[config.mk]
export PLATFORM = ihp-sg13g2
export DESIGN_NAME = resamp_cfg_regs
export DESIGN_NICKNAME = d
export VERILOG_FILES = /design/src/rtl/resamp_regs_pkg.sv /design/src/rtl/resamp_chan_regs.sv /design/src/rtl/resamp_cfg_regs.sv
export SDC_FILE = /design/constraint.sdc
export NUM_CORES = 1
export LEC_CHECK = 0
export ABC_CLOCK_PERIOD_IN_PS = 1900
export BUFFER_PORTS_ARGS = -buffer_cell sg13g2_buf_2
export CORE_ASPECT_RATIO = 0.7
export CORE_UTILIZATION = 55
export CTS_CLUSTER_DIAMETER = 50
export DETAILED_ROUTE_END_ITERATION = 10
export PLACE_DENSITY = 0.9
export SLEW_MARGIN = 20
export SYNTH_ARGS = -nofsm -noshare
export SYNTH_HDL_FRONTEND = slang
export SYNTH_SLANG_ARGS = --single-unit
[constraint.sdc]
create_clock -name clk -period 1.9 [get_ports clk]
set_clock_uncertainty 0.1 [all_clocks]
set_input_delay 0.57 -clock clk [delete_from_list [all_inputs] [get_ports clk]]
set_output_delay 0.57 -clock clk [all_outputs]
set_load 0.1 [all_outputs]
[src/rtl/resamp_regs_pkg.sv]
// Shared constants, FSM state type and byte-lane merge helper for the resampler
// configuration register bank.
package resamp_regs_pkg;

   localparam logic [2:0] OFS_RATE     = 3'd0;
   localparam logic [2:0] OFS_AURATE   = 3'd1;
   localparam logic [2:0] OFS_AUDEC    = 3'd2;
   localparam logic [2:0] OFS_AUSHIFT  = 3'd3;
   localparam logic [2:0] OFS_CTRL     = 3'd4;
   localparam logic [2:0] OFS_STATUS   = 3'd5;

   localparam int unsigned CTRL_COMMIT = 0;
   localparam int unsigned CTRL_AUTO   = 1;
   localparam int unsigned STAT_PEND   = 0;
   localparam int unsigned STAT_OVR    = 1;

   typedef enum logic [0:0] {ST_IDLE, ST_ARMED} chanState_e;

   // Replace only the byte lanes selected by be.
   function automatic logic [31:0] beMerge(input logic [31:0] oldWord,
                                           input logic [31:0] newWord,
                                           input logic [3:0]  be);
      logic [31:0] res;
      res = oldWord;
      for (int n = 0; n < 4; n++) begin
         if (be[n]) res[8*n +: 8] = newWord[8*n +: 8];
      end
      return res;
   endfunction

endpackage

[src/rtl/resamp_chan_regs.sv]
// One channel of the resampler config bank: shadow/active registers, the
// IDLE/ARMED commit FSM and the sticky overrun flag.
module resamp_chan_regs
   import resamp_regs_pkg::*;
#(
   parameter int unsigned RATE_W  = 32,
   parameter int unsigned DEC_W   = 15,
   parameter int unsigned SHIFT_W = 6
) (
   input  logic               clk,
   input  logic               reset_n,
   input  logic               wrEn,
   input  logic [2:0]         ofs,
   input  logic [3:0]         be,
   input  logic [31:0]        dataIn,
   input  logic               chanSync,
   output logic [31:0]        rdData,
   output logic [RATE_W-1:0]  rate,
   output logic [RATE_W-1:0]  auRate,
   output logic [DEC_W-1:0]   auDec,
   output logic [SHIFT_W-1:0] auShift,
   output logic               pending
);

   logic [RATE_W-1:0]  rateSh_q, auRateSh_q;
   logic [DEC_W-1:0]   auDecSh_q;
   logic [SHIFT_W-1:0] auShiftSh_q;
   logic               autoCommit_q, overrun_q;
   chanState_e         state_q, state_d;

   logic [31:0] curWord, wrWord;
   logic        shadowWr, ctrlWr, statusWr, commit, copy, setOvr;

   always_comb begin
      curWord = '0;
      case (ofs)
         OFS_RATE:    curWord[RATE_W-1:0]  = rateSh_q;
         OFS_AURATE:  curWord[RATE_W-1:0]  = auRateSh_q;
         OFS_AUDEC:   curWord[DEC_W-1:0]   = auDecSh_q;
         OFS_AUSHIFT: curWord[SHIFT_W-1:0] = auShiftSh_q;
         OFS_CTRL:    curWord[CTRL_AUTO]   = autoCommit_q;
         OFS_STATUS: begin
            curWord[STAT_PEND] = (state_q == ST_ARMED);
            curWord[STAT_OVR]  = overrun_q;
         end
         default: curWord = '0;
      endcase
   end

   assign rdData   = curWord;
   assign wrWord   = beMerge(curWord, dataIn, be);
   assign shadowWr = wrEn && (ofs <= OFS_AUSHIFT) && (be != 4'b0000);
   assign ctrlWr   = wrEn && (ofs == OFS_CTRL) && be[0];
   assign statusWr = wrEn && (ofs == OFS_STATUS) && be[0];
   assign commit   = (ctrlWr && dataIn[CTRL_COMMIT]) || (autoCommit_q && shadowWr);
   assign pending  = (state_q == ST_ARMED);

   // A commit landing on the copy edge re-arms for the next sync.
   always_comb begin
      state_d = state_q;
      copy    = 1'b0;
      setOvr  = 1'b0;
      unique case (state_q)
         ST_IDLE: if (commit) state_d = ST_ARMED;
         ST_ARMED: begin
            if (commit) setOvr = 1'b1;
            if (chanSync) begin
               copy = 1'b1;
               if (!commit) state_d = ST_IDLE;
            end
         end
         default: state_d = ST_IDLE;
      endcase
   end

   always_ff @(posedge clk or negedge reset_n) begin
      if (!reset_n) begin
         state_q <= ST_IDLE;
      end else begin
         state_q <= state_d;
      end
   end

   always_ff @(posedge clk or negedge reset_n) begin
      if (!reset_n) begin
         rateSh_q     <= '0;
         auRateSh_q   <= '0;
         auDecSh_q    <= '0;
         auShiftSh_q  <= '0;
         autoCommit_q <= 1'b0;
         overrun_q    <= 1'b0;
      end else begin
         if (shadowWr && ofs == OFS_RATE)    rateSh_q    <= wrWord[RATE_W-1:0];
         if (shadowWr && ofs == OFS_AURATE)  auRateSh_q  <= wrWord[RATE_W-1:0];
         if (shadowWr && ofs == OFS_AUDEC)   auDecSh_q   <= wrWord[DEC_W-1:0];
         if (shadowWr && ofs == OFS_AUSHIFT) auShiftSh_q <= wrWord[SHIFT_W-1:0];
         if (ctrlWr) autoCommit_q <= dataIn[CTRL_AUTO];
         if (setOvr) begin
            overrun_q <= 1'b1;
         end else if (statusWr && dataIn[STAT_OVR]) begin
            overrun_q <= 1'b0;
         end
      end
   end

   // Copy uses pre-edge shadow, so a same-edge shadow write is not copied.
   always_ff @(posedge clk or negedge reset_n) begin
      if (!reset_n) begin
         rate    <= '0;
         auRate  <= '0;
         auDec   <= '0;
         auShift <= '0;
      end else if (copy) begin
         rate    <= rateSh_q;
         auRate  <= auRateSh_q;
         auDec   <= auDecSh_q;
         auShift <= auShiftSh_q;
      end
   end

endmodule

[src/rtl/resamp_cfg_regs.sv]
// Multi-channel resampler configuration bank: CPU address decode, registered
// read mux and one resamp_chan_regs instance per channel.
module resamp_cfg_regs
   import resamp_regs_pkg::*;
#(
   parameter int unsigned NUM_CH    = 2,
   parameter logic [11:0] BASE_ADDR = 12'h000,
   parameter int unsigned RATE_W    = 32,
   parameter int unsigned DEC_W     = 15,
   parameter int unsigned SHIFT_W   = 6
) (
   input  logic                        clk,
   input  logic                        reset_n,
   input  logic [11:0]                 addr,
   input  logic [31:0]                 dataIn,
   input  logic                        cs,
   input  logic                        wr_en,
   input  logic [3:0]                  be,
   input  logic                        rd_en,
   output logic [31:0]                 dataOut,
   output logic                        rd_valid,
   input  logic [NUM_CH-1:0]           chan_sync,
   output logic [NUM_CH*RATE_W-1:0]    resampleRate,
   output logic [NUM_CH*RATE_W-1:0]    auResampleRate,
   output logic [NUM_CH*DEC_W-1:0]     auDecimation,
   output logic [NUM_CH*SHIFT_W-1:0]   auShift,
   output logic [NUM_CH-1:0]           update_pending
);

   logic        hit;
   logic [2:0]  chSel, ofs;
   logic [1:0]  unusedAddr;
   logic [31:0] chRdData [NUM_CH];
   logic [31:0] rdMux;

   assign hit        = cs && (addr[11:8] == BASE_ADDR[11:8]);
   assign chSel      = addr[7:5];
   assign ofs        = addr[4:2];
   assign unusedAddr = addr[1:0];

   for (genvar i = 0; i < NUM_CH; i++) begin : gChan
      logic chWr;
      assign chWr = hit && wr_en && (chSel == 3'(i));

      resamp_chan_regs #(
         .RATE_W  (RATE_W),
         .DEC_W   (DEC_W),
         .SHIFT_W (SHIFT_W)
      ) uChan (
         .clk      (clk),
         .reset_n  (reset_n),
         .wrEn     (chWr),
         .ofs      (ofs),
         .be       (be),
         .dataIn   (dataIn),
         .chanSync (chan_sync[i]),
         .rdData   (chRdData[i]),
         .rate     (resampleRate[i*RATE_W +: RATE_W]),
         .auRate   (auResampleRate[i*RATE_W +: RATE_W]),
         .auDec    (auDecimation[i*DEC_W +: DEC_W]),
         .auShift  (auShift[i*SHIFT_W +: SHIFT_W]),
         .pending  (update_pending[i])
      );
   end

   // Channel indices at or above NUM_CH never match and read as zero.
   always_comb begin
      rdMux = '0;
      for (int i = 0; i < NUM_CH; i++) begin
         if (hit && chSel == 3'(i)) rdMux = chRdData[i];
      end
   end

   always_ff @(posedge clk or negedge reset_n) begin
      if (!reset_n) begin
         dataOut  <= '0;
         rd_valid <= 1'b0;
      end else begin
         rd_valid <= cs && rd_en;
         if (cs && rd_en) dataOut <= rdMux;
      end
   end

endmodule

# After elaboration in Yosys (flattened, before gate mapping)
# Cells that the tools add are included.
# W data, S select, Z words.
# totals
register_bits	379
inputBits	55
out_inout_bits	205
word_cells	110
# op_classes
magnitude_cmp	1
n_eq_ne	6
muxes	36
bitwise_logic	2
reduce_logical	41
# ops
op	count
$pmux W17 S2	2
$mux W32	2
$mux W8	8
$pmux W9 S3	2
$logic_and A1 B1 Y1	33
$pmux W4 S4	2
$mux W1	14
$pmux W1 S6	2
$pmux W1 S5	2
$eq A3 B1 Y1 const B	2
$eq A3 B2 Y1 const B	2
$eq A3 B3 Y1 const B	2
$logic_not A3 Y1	2
$logic_not A4 Y1	1
$pmux W1 S2	2
$reduce_bool A2 Y1	2
$reduce_bool A4 Y1	1
$le A3 B2 Y1 const B	1
$logic_or A1 B1 Y1	2
$not A1 Y1	2

# Longest topological paths before layout
# Gate-level depths: netlist of the first run.
# logic_depth
word_depth	11
mapped_depth	8
mapped_depth_nobuf	6

# Hierarchy
# A second synthesis of the first run with hierarchy kept.
# unflattened
hier_cells	1493
area_unflattened_um2	31625.9
# by_module_without_submodules
module	n_inst	cells_each	area_each_um2	seq_area_each_um2
resamp_chan_regs	2	655	14184.5	8475.1
resamp_cfg_regs	1	183	3256.8	1616.6

# Worst setup path before layout of the first run
# OpenSTA, ideal clock, no wires.
# synth_timing
kind	input-to-reg
startpoint	input port addr[10]
endpoint	register gChan[0].uChan.rateSh_q[5]
setup_ns	0.130
arrival_time_ns	1.379
required_time_ns	1.670
slack_ns	0.292
cell_stages	7
path_buffers	3
cell_sequence	nor3_2 -> and4_1 -> buf_8 -> and4_1 -> buf_8 -> buf_4 -> a21oi_1
# synth_between
elab_chain_cells	7
# synth_lines
item	line_no	text
start, declared	resamp_cfg_regs.sv:14	input logic [11:0] addr,
$logic_not A4 Y1	resamp_cfg_regs.sv:36	assign hit = cs && (addr[11:8] == BASE_ADDR[11:8]);
$logic_and A1 B1 Y1	resamp_cfg_regs.sv:36	
$logic_and A1 B1 Y1 (2 in a row)	resamp_cfg_regs.sv:43	assign chWr = hit && wr_en && (chSel == 3'(i));
$logic_and A1 B1 Y1 (2 in a row)	resamp_chan_regs.sv:52	assign shadowWr = wrEn && (ofs <= OFS_AUSHIFT) && (be != 4'b0000);
$logic_and A1 B1 Y1	resamp_chan_regs.sv:93	if (shadowWr && ofs == OFS_RATE) rateSh_q <= wrWord[RATE_W-1:0];
end signal, assigned	resamp_chan_regs.sv:93	
end, declared	resamp_chan_regs.sv:25	logic [RATE_W-1:0] rateSh_q, auRateSh_q;
# Every way passes these cells.
# A chain may end at the register's enable or synchronous reset.

# Final worst setup path of the first run
# layout_timing
startpoint	input port addr[10]
endpoint	register gChan[0].uChan.auDecSh_q[14]
# layout_between
elab_chain_cells	7
# layout_lines
item	line_no	text
$logic_not A4 Y1	resamp_cfg_regs.sv:36	
$logic_and A1 B1 Y1	resamp_cfg_regs.sv:36	
$logic_and A1 B1 Y1 (2 in a row)	resamp_cfg_regs.sv:43	
$logic_and A1 B1 Y1 (2 in a row)	resamp_chan_regs.sv:52	
$logic_and A1 B1 Y1	resamp_chan_regs.sv:95	if (shadowWr && ofs == OFS_AUDEC) auDecSh_q <= wrWord[DEC_W-1:0];
end signal, assigned	resamp_chan_regs.sv:95	
end, declared	resamp_chan_regs.sv:26	logic [DEC_W-1:0] auDecSh_q;
# Every way passes these cells.

==> flow_metrics.env, run 1 <==
export IMPL_place_gp_congestion=0.5430
export IMPL_worst_path_largest_cell_delay_ns=0.29
export IMPL_track_usage=0.1342
export IMPL_status="finished clean"
export IMPL_core_area_um2=53950
export IMPL_grt_antenna_before_repair=0
export IMPL_clock_fmax_ghz=0.5501
export IMPL_insertion_delay_ns=0.28
export IMPL_crit_path_max_fanout=8
export IMPL_dp_slack_ns=-0.04652
export IMPL_io_pins=260
export IMPL_hold_buffers=0
export IMPL_crit_path_top_delay_cell="and4_1"
export IMPL_dp_cells=1865
export IMPL_synth_seq_cells=379
export IMPL_r2r_start="gChan[0].uChan.auRateSh_q[1]"
export IMPL_die_w_um=315.4
export IMPL_numCtsBuffers=58
export IMPL_r2r_end="gChan[0].uChan.auShiftSh_q[1]"
export IMPL_grt_pass1_wl_um=112500
export IMPL_antennaDiodeCount=0
export IMPL_hold_viol=0
export IMPL_cp_end_kind="register"
export IMPL_clockBufferDepth=3
export IMPL_viasPerCell=7.210
export IMPL_synthCells=1444
export IMPL_dr_pass1_iters=5
export IMPL_irDropWorstVdd_uv=7762
export IMPL_cp_endpoint="gChan[0].uChan.auDecSh_q[14]"
export IMPL_yosysUniqueCellTypes=31
export IMPL_wl_per_cell_um=39.73
export IMPL_postCtsSetupBuffers=0
export IMPL_drv_cap=0
export IMPL_seq_area_frac_synth=0.6134
export IMPL_die_area_um2=72940
export IMPL_relSlewSlack=0.8623
export IMPL_maxSlewViolCount=0
export IMPL_ys_warn_count=1
export IMPL_rr_worst_depth=5
export IMPL_syn_area_per_cell_um2=20.96
export IMPL_p_per_area_nw_per_um2=510.7
export IMPL_fin_crit_sh=0.9568
export IMPL_cts_sinks=379
export IMPL_cp_required_ns=1.92
export IMPL_worstPathArrival_ns=1.84
export IMPL_dp_hpwl_um=56570
export IMPL_criticalPathCategory="in2reg"
export IMPL_r2r_setup_slack_ns=0.62
export IMPL_area_growth_pct=21.60
export IMPL_start_util=0.5611
export IMPL_min_period_ns=1.818
export IMPL_rsz0062_at_grt="no"
export IMPL_synth_area_um2=30270
export IMPL_grt_pass1_vias=13690
export IMPL_crit_start="addr[10]"
export IMPL_synth_top_cell_by_area="dfrbpq_1"
export IMPL_drc=0
export IMPL_final_cells=1938
export IMPL_critPathLaunchType="primary input"
export IMPL_fin_nets=1980
export IMPL_nWellTaps=0
export IMPL_die_h_um=231.3
export IMPL_grt_max_degree=9
export IMPL_clkTransAtPathRegs_ns=0.02
export IMPL_drv_fanout=0
export IMPL_worstMarginPinSlew_ns=0.3453
export IMPL_tritoncts="built"
export IMPL_fin_util=0.6823
export IMPL_hold_class="reg2reg"
export IMPL_worst_slack_ns=0.08212
export IMPL_synth_flop_cell="dfrbpq_1"
export IMPL_final_common_cell="dfrbpq_1"
export IMPL_mostFrequentLayoutCells="dfrbpq_1, buf_2, nand2_1"
export IMPL_syn_nets=1499
export IMPL_drtIter0Drc=1360
export IMPL_root_buffer="buf_16"
export IMPL_synth_top_area_share=0.6134
export IMPL_drive_gt1_frac=0.2250
export IMPL_postCtsResizedCells=0
export IMPL_fin_hold_ws_ns=0.1872
export IMPL_finalSetupViolations=0
export IMPL_drtAntennaViolNets=0
export IMPL_path_cells="buf_2 > nor3_2 > and4_1 > buf_1 > nand4_1 > buf_4 > buf_1 > o21ai_1"
export IMPL_htreeDepth=3
export IMPL_ys_top_cells_by_area="dfrbpq_1, mux2_1, nand2_1"
export IMPL_wl_um=76990
export IMPL_io_buffers=257
export IMPL_cpMostUsedCell="buf_1"
export IMPL_row_count=51
export IMPL_vias=13973
export IMPL_grt_overflow=0
export IMPL_p_leak_nw=1419
per-layer routing:
metal	GRT usage	vias up	routed length [um]
Metal5	0	-	103
Metal4	0.01231	20	6464
Metal3	0.2171	944	34820
Metal2	0.3167	6666	35610
Metal1	-	6343	-
stage by stage:
stage               TNS [ns]  cell area [um2]  power (W)
floorplan                  0            30270    0.01110
detailed placement   -0.3373            33790    0.01138
global placement           0            33790    0.01137
finish                     0            36810    0.01880
CTS                        0            36810    0.01874
global route               0            36810    0.01904
worst max-delay path: cells and delay by family:
family / cells / cell delay (ns)
and+or+nand+nor: 3 / 0.64
buffers and inverters: 4 / 0.48
AOI/OAI and AO/OA: 1 / 0.14
area by class of cell:
cell class                      instances  area (um2)
Timing Repair Buffer                  530        4879
Inverter                               24       132.5
Fill cell                            2094       17140
Sequential cell                       379       18570
Clock buffer                           66        2972
Multi-Input combinational cell        932       10220
Clock inverter                          7       43.55
synthesized netlist by cell type, drive strengths merged (2+ instances only):
master / n
dfrbpq: 379
nand4: 14
nor2b: 7
and4: 3
or2: 4
nand3: 5
a21oi: 112
o21ai: 172
nor3: 3
mux4: 8
and2: 31
nand2: 257
nand3b: 3
buf: 109
inv: 24
mux2: 195
nand2b: 4
nor2: 38
and3: 3
a22oi: 69
a21o: 2
where the power goes:
group	switching, W	internal (W)
sequential	0.00000897	0.0108
clock	0.00245	0.00502
combinational	0.000336	0.000161
state kept, by name (all words and copies together) (netlist names):
name and cells:
dataOut 32, gChan.uChan.auDec 30, gChan.uChan.auDecSh_q 30, gChan.uChan.auRate 64, gChan.uChan.auRateSh_q 64, gChan.uChan.auShift 12, gChan.uChan.auShiftSh_q 12, gChan.uChan.autoCommit_q 2
gChan.uChan.overrun_q 2, gChan.uChan.pending 2, gChan.uChan.rate 64, gChan.uChan.rateSh_q 64, rd_valid 1
kinds of logic (layout without fill, tap and decap cells):
logic type / Yosys count / count (layout) / synth area share
simple gates: 373 / 373 / 0.09927
mux: 203 / 203 / 0.1270
buf+inv: 133 / 627 / 0.04916
flops: 379 / 379 / 0.6134
compound gates: 356 / 356 / 0.1112
worst min path at each step:
stage                              from                        to  slack, ns  depth (start not counted)
2_1_floorplan  gChan[0].uChan.overrun_q  gChan[0].uChan.overrun_q       0.17                          2
3_3_place_gp                dataOut[26]               dataOut[26]       0.17                          2
3_5_place_dp                dataOut[25]               dataOut[25]       0.18                          2
4_1_cts                     dataOut[25]               dataOut[25]       0.18                          2
5_1_grt                      dataOut[0]                dataOut[0]       0.21                          2
6_report                    dataOut[25]               dataOut[25]       0.19                          2
(Power assumes the default switching activity.)
==> inputs of run 2 (changes only) <==
--- a/config.mk
+++ b/config.mk
@@ -12,6 +12,7 @@
 export CTS_CLUSTER_DIAMETER = 50
 export DETAILED_ROUTE_END_ITERATION = 10
 export PLACE_DENSITY = 0.9
+export REMOVE_ABC_BUFFERS = 1
 export SLEW_MARGIN = 20
 export SYNTH_ARGS = -nofsm -noshare
 export SYNTH_HDL_FRONTEND = slang
==> constraint.sdc (replaced) <==
create_clock -name clk -period 1.9 [get_ports clk]
set_clock_uncertainty 0.1 [all_clocks]
set_input_delay 0.38 -clock clk [delete_from_list [all_inputs] [get_ports clk]]
set_output_delay 0.38 -clock clk [all_outputs]
set_load 0.1 [all_outputs]
==> run 2 against run 1 <==
Compared with the run above: wire length down 11%; sequential share of layout area is 0.36 points higher; core utilization decreased by 0.49 points; worst setup slack better by 0.23 ns; critical path type unchanged; largest power group unchanged; critical endpoint is now gChan[1].uChan.rateSh_q[20]; register-to-register slack better by 0.02 ns; cell count is 1.2% lower; combinational power fell by 5.8%; worst hold slack worse by 0.029 ns; first-iteration DRC count shrank 16%; global-route usage down 1.5 points; sequential power is essentially flat.
==> flow_metrics.env, run 2 (same netlist as run 1, synthesis figures left out) <==
export IMPL_p_per_area_nw_per_um2=519.6
export IMPL_vias=13063
export IMPL_crit_buf_inv=4
export IMPL_nWellTaps=0
export IMPL_grtUsagemetal2=0.2853
export IMPL_r2r_setup_slack_ns=0.64
export IMPL_row_count=51
export IMPL_status="finished clean"
export IMPL_tritoncts="built"
export IMPL_io_pins=260
export IMPL_critPathLaunchType="primary input"
export IMPL_metal3_usage=0.1957
export IMPL_irDropWorstVdd_uv=6977
export IMPL_track_usage=0.1190
export IMPL_die_h_um=231.3
export IMPL_postPlaceCellArea_um2=33390
export IMPL_hp_start="chan_sync[1]"
export IMPL_cpMostUsedCell="buf_2"
export IMPL_worst_path_largest_cell_delay_ns=0.27
export IMPL_die_area_um2=72940
export IMPL_postCtsResizedCells=0
export IMPL_crit_family="buffers and inverters"
export IMPL_die_w_um=315.4
export IMPL_worstPathArrival_ns=1.64
export IMPL_r2r_start="gChan[0].uChan.pending"
export IMPL_io_buffers=257
export IMPL_clkTransAtPathRegs_ns=0.02
export IMPL_grtUsagemetal4=0.002716
export IMPL_fin_util=0.6774
export IMPL_place_gp_congestion=0.5481
export IMPL_wl_um=68170
export IMPL_wl_per_cell_um=35.61
export IMPL_min_delay_path_depth=2
export IMPL_criticalPathCategory="in2reg"
export IMPL_hold_class="in2reg"
export IMPL_grt_max_degree=9
export IMPL_antennaDiodeCount=0
export IMPL_cp_end_kind="register"
export IMPL_grt_pass1_wl_um=101600
export IMPL_htreeDepth=3
export IMPL_top_usage_layer="Metal2"
export IMPL_final_cells=1914
export IMPL_rsz0062_at_grt="no"
export IMPL_grt_antenna_before_repair=0
export IMPL_crit_path_max_fanout=8
export IMPL_p_leak_nw=1397
export IMPL_final_cell_area_um2=36550
export IMPL_cp_required_ns=1.95
export IMPL_core_area_um2=53950
export IMPL_dp_hpwl_um=52380
export IMPL_drv_cap=0
export IMPL_dr_pass1_iters=5
export IMPL_postCtsSetupBuffers=0
export IMPL_drtAntennaViolNets=0
export IMPL_worstHoldEndpoint="gChan[1].uChan.pending"
export IMPL_grt_overflow=0
export IMPL_clock_fmax_ghz=0.6304
export IMPL_rr_worst_depth=4
export IMPL_drtIter0Drc=1139
export IMPL_worstMarginPinSlew_ns=0.3388
export IMPL_numCtsBuffers=61
export IMPL_path_cells="buf_2 > buf_2 > nor2_2 > nand4_1 > buf_2 > buf_1 > nand2_1 > o21ai_1"
export IMPL_fillerInstances=2289
export IMPL_finalSetupViolations=0
export IMPL_seqCellArea_um2=18570
export IMPL_r2r_end="gChan[0].uChan.rate[16]"
export IMPL_area_growth_pct=20.73
export IMPL_relSlewSlack=0.8649
export IMPL_fin_nets=1954
export IMPL_grt_pass1_vias=13088
export IMPL_crit_path_top_delay_cell="nand4_1"
export IMPL_drv_fanout=0
export IMPL_hold_buffers=0
export IMPL_maxSlewViolCount=0
export IMPL_hold_viol=0
export IMPL_final_common_cell="dfrbpq_1"
export IMPL_multi_input_area_um2=10220
export IMPL_insertion_delay_ns=0.28
export IMPL_cts_sinks=379
export IMPL_drc=0
export IMPL_fin_crit_sh=0.8348
export IMPL_clockBufferDepth=3
export IMPL_drive_gt1_frac=0.2168
export IMPL_viasPerCell=6.825
export IMPL_start_util=0.5611
export IMPL_dp_cells=1836
export IMPL_mostFrequentLayoutCells="dfrbpq_1, buf_2, nand2_1"
export IMPL_root_buffer="buf_16"
export IMPL_min_period_ns=1.586
run 2: cell count changes in the layout (fill, tap and decap cells not counted):
cell / previous run / this run
buf_16: 65 / 68
buf_1: 184 / 183
inv_1: 27 / 25
buf_4: 21 / 8
inv_4: 0 / 1
buf_2: 305 / 295
buf_8: 21 / 15
inv_2: 4 / 8
run 2: final cells by class:
cell class,instances,area share
Multi-Input combinational cell,932,0.2795
Inverter,24,0.003624
Timing Repair Buffer,501,0.1224
Clock inverter,10,0.001986
Clock buffer,68,0.08440
Sequential cell,379,0.5080
run 2: layer usage:
metal | vias to the layer above | wire (um)
Metal1 | 6279 | -
Metal2 | 6225 | 34240
Metal3 | 549 | 31020
Metal4 | 10 | 2852
Metal5 | - | 53
run 2: through the flow:
step                power [W]  TNS (ns)  worst slack [ns]  hold slack, ns
global placement      0.01136         0            0.1434          0.1755
finish                0.01899         0            0.3138          0.1579
detailed placement    0.01137         0           0.06757          0.1749
floorplan             0.01105   -322.99            -1.465          0.1700
CTS                   0.01899         0            0.3732          0.1229
global route          0.01932         0            0.2511          0.1351
run 2: worst max-delay path by stage:
stage,startpoint,to,cells past startpoint
after CTS,addr[2],gChan[1].uChan.rateSh_q[20],8
after floorplan,addr[4],gChan[0].uChan.auRateSh_q[0],4
after global routing,addr[4],gChan[1].uChan.auDecSh_q[10],8
final,addr[2],gChan[1].uChan.rateSh_q[20],8
after detailed placement,addr[2],gChan[1].uChan.rateSh_q[20],8
after global placement,be[3],gChan[1].uChan.auRateSh_q[21],8
run 2: power breakdown:
group          switching (W)  internal, W
sequential        0.00000705       0.0108
combinational       0.000320     0.000148
clock                0.00247      0.00522
total                0.00280       0.0162
run 2: worst register-to-register path: stages, from the launching register on:
cell      delay, ns
dfrbpq_1       0.22
nand2_1        0.31
buf_8          0.19
buf_2          0.15
mux2_1         0.17
==> inputs of run 3 (changes only) <==
--- a/config.mk
+++ b/config.mk
@@ -5,13 +5,14 @@
 export SDC_FILE = /design/constraint.sdc
 export NUM_CORES = 1
 export LEC_CHECK = 0
-export ABC_CLOCK_PERIOD_IN_PS = 1900
+export ABC_AREA = 1
+export ABC_CLOCK_PERIOD_IN_PS = 1500
 export BUFFER_PORTS_ARGS = -buffer_cell sg13g2_buf_2
 export CORE_ASPECT_RATIO = 0.7
 export CORE_UTILIZATION = 55
 export CTS_CLUSTER_DIAMETER = 50
 export DETAILED_ROUTE_END_ITERATION = 10
-export PLACE_DENSITY = 0.9
+export PLACE_DENSITY = 0.89
 export REMOVE_ABC_BUFFERS = 1
 export SLEW_MARGIN = 20
 export SYNTH_ARGS = -nofsm -noshare
==> constraint.sdc (replaced) <==
create_clock -name clk -period 1.5 [get_ports clk]
set_clock_uncertainty 0.1 [all_clocks]
set_input_delay 0.3 -clock clk [delete_from_list [all_inputs] [get_ports clk]]
set_output_delay 0.3 -clock clk [all_outputs]
set_load 0.1 [all_outputs]
==> run 3 against run 2 <==
Compared with the run above: design area is 5.3% higher; flip-flop and latch count is the same; global-route usage up 0.51 points; wire length grew 7.1%; synthesized cell count is 23% higher; via count increased by 11%; core utilization grew 1.2 points; critical path depth increased by 4; critical path type unchanged; largest cell class unchanged; highest routed layer unchanged.
==> flow_metrics.env, run 3 <==
export IMPL_area_growth_pct=23.22
export IMPL_tritoncts="built"
export IMPL_status="finished clean"
export IMPL_irDropWorstVdd_uv=15490
export IMPL_critPathLaunchType="primary input"
export IMPL_syn_area_per_cell_um2=17.65
export IMPL_clkTransAtPathRegs_ns=0.03
export IMPL_yosysUniqueCellTypes=25
export IMPL_nWellTaps=0
export IMPL_synth_top_cell_by_area="dfrbpq_1"
export IMPL_grt_antenna_before_repair=0
export IMPL_cp_end_kind="register"
export IMPL_grt_pass1_wl_um=109300
export IMPL_dp_cells=2216
export IMPL_antennaDiodeCount=0
export IMPL_p_per_area_nw_per_um2=637.2
export IMPL_mostFrequentLayoutCells="nand2_1, dfrbpq_1, buf_2"
export IMPL_htreeDepth=3
export IMPL_vias=14510
export IMPL_viasPerCell=6.322
export IMPL_hold_class="in2reg"
export IMPL_synth_area_um2=31240
export IMPL_ys_warn_count=1
export IMPL_worstPathArrival_ns=1.47
export IMPL_die_h_um=234.4
export IMPL_relSlewSlack=0.8951
export IMPL_fin_util=0.6892
export IMPL_path_cells="buf_2 > nor2_2 > nand3_1 > buf_1 > nor3_2 > nand2_2 > buf_2 > nor2_2 > buf_2 > inv_2 > nand2_1 > nand2_1"
export IMPL_drv_cap=0
export IMPL_final_common_cell="nand2_1"
export IMPL_crit_buf_inv=5
export IMPL_fin_nets=2335
export IMPL_grt_max_degree=9
export IMPL_rsz0062_at_grt="no"
export IMPL_finalPower_w=0.02453
export IMPL_drive_gt1_frac=0.2161
export IMPL_hold_viol=0
export IMPL_dp_hpwl_um=56700
export IMPL_fin_crit_sh=0.9418
export IMPL_p_leak_nw=1418
export IMPL_synthCells=1770
export IMPL_grt_pass1_vias=14543
export IMPL_min_period_ns=1.413
export IMPL_numCtsBuffers=60
export IMPL_die_w_um=319.9
export IMPL_drtIter0Drc=1055
export IMPL_core_area_um2=55850
export IMPL_io_buffers=257
export IMPL_row_count=52
export IMPL_place_gp_congestion=0.5432
export IMPL_criticalPathCategory="in2reg"
export IMPL_seq_area_frac_synth=0.5943
export IMPL_finalSetupViolations=0
export IMPL_synth_flop_cell="dfrbpq_1"
export IMPL_dr_pass1_iters=5
export IMPL_cpMostUsedCell="buf_2"
export IMPL_wl_um=72990
export IMPL_wl_per_cell_um=31.80
export IMPL_track_usage=0.1241
export IMPL_crit_path_max_fanout=6
export IMPL_cts_sinks=379
export IMPL_ys_top_cells_by_area="dfrbpq_1, nand2_1, o21ai_1"
export IMPL_insertion_delay_ns=0.28
export IMPL_maxSlewViolCount=0
export IMPL_drtAntennaViolNets=0
export IMPL_yosys_top_cells_count="nand2_1, dfrbpq_1, o21ai_1"
export IMPL_clock_fmax_ghz=0.7079
export IMPL_drv_fanout=0
export IMPL_worst_path_largest_cell_delay_ns=0.16
export IMPL_worstMarginPinSlew_ns=0.2631
export IMPL_synthMostInstantiatedCell="nand2_1"
export IMPL_crit_path_top_delay_cell="nor3_2"
export IMPL_drc=0
export IMPL_cp_required_ns=1.56
export IMPL_grt_overflow=0
export IMPL_root_buffer="buf_16"
export IMPL_synth_top_area_share=0.5943
export IMPL_clockBufferDepth=3
export IMPL_final_cells=2295
export IMPL_synth_seq_cells=379
export IMPL_die_area_um2=74980
export IMPL_io_pins=260
export IMPL_start_util=0.5593
export IMPL_crit_family="simple AND/OR/NAND/NOR gates"
==> run 3: changes by cell type after synthesis, sizes merged, moves of 9 or more <==
cell   delta
a22oi    -32
nand4    -14
nand3    +31
inv     +123
a21o     +14
and2     -30
o21ai    +24
nor2     +72
nand2   +256
mux2    -112
nor3      +9
==> run 3: power breakdown <==
group,internal [W],switching [W]
clock network,0.00656,0.00318
registers,0.0136,0.0000584
logic,0.000297,0.000841
==> run 3: worst paths after layout <==
path,from,endpoint,slack [ns],cells after the start
worst max-delay path,addr[10],gChan[1].uChan.auDecSh_q[3],0.09,12
max in group asynchronous,reset_n,gChan[0].uChan.rate[15],0.46,5
min in group asynchronous,reset_n,gChan[0].uChan.auRateSh_q[16],0.34,2
worst min register to register,gChan[1].uChan.rate[11],gChan[1].uChan.rate[11],0.19,2
worst min-delay path,dataIn[1],gChan[0].uChan.autoCommit_q,0.15,2
worst max register to register,gChan[1].uChan.pending,gChan[1].uChan.auRate[7],0.28,6
==> run 3: cells by family after synthesis <==
group / after synthesis / share of synthesized area
AND/OR/NAND/NOR: 683 / 0.1652
multiplexers: 83 / 0.04820
flip-flops: 379 / 0.5943
AO/OA/AOI/OAI: 369 / 0.1111
buffers and inverters: 256 / 0.08119
==> run 3: worst register-to-register path: cells and delay by family (launching register included) <==
| family | cells | stage delay, ns |
|---|---|---|
| buf+inv | 3 | 0.51 |
| simple gates | 2 | 0.18 |
| compound gates | 1 | 0.07 |
| flops | 1 | 0.22 |
==> run 3: metal layers <==
layer | global-route usage | share of wire | up-vias | wire [um]
Metal5 | 0 | 0.0011 | - | 82
Metal4 | 0.004375 | 0.051 | 14 | 3756
Metal3 | 0.2031 | 0.45 | 623 | 33070
Metal2 | 0.2989 | 0.49 | 6784 | 36080
Metal1 | - | - | 7089 | -
==> run 3: cell type report <==
cell class | count | area [um2]
clock buffer | 68 | 3063
clock inverter | 9 | 59.88
fill | 2427 | 17360
inverter | 147 | 836.4
multi-input combinational | 1135 | 10150
sequential | 379 | 18570
timing repair buffer | 557 | 5819
==> run 3: what timing repair did <==
action / 4_1_cts / 5_1_grt
hold buffers: 0 / 0
gates resized for setup: 0 / 2
setup buffers: 0 / 2
setup endpoints to repair: 0 / 3
==> run 3: through the flow <==
step	worst slack [ns]	area [um2]	TNS (ns)	hold WS, ns
6_report	0.08733	38500	0	0.1480
3_5_place_dp	-0.1933	35330	-17.32	0.1797
3_3_place_gp	-0.1360	35320	-14.13	0.1796
4_1_cts	0.1021	38450	0	0.08579
5_1_grt	0.001884	38500	0	0.1073
2_1_floorplan	-2.329	29540	-615.56	0.1709
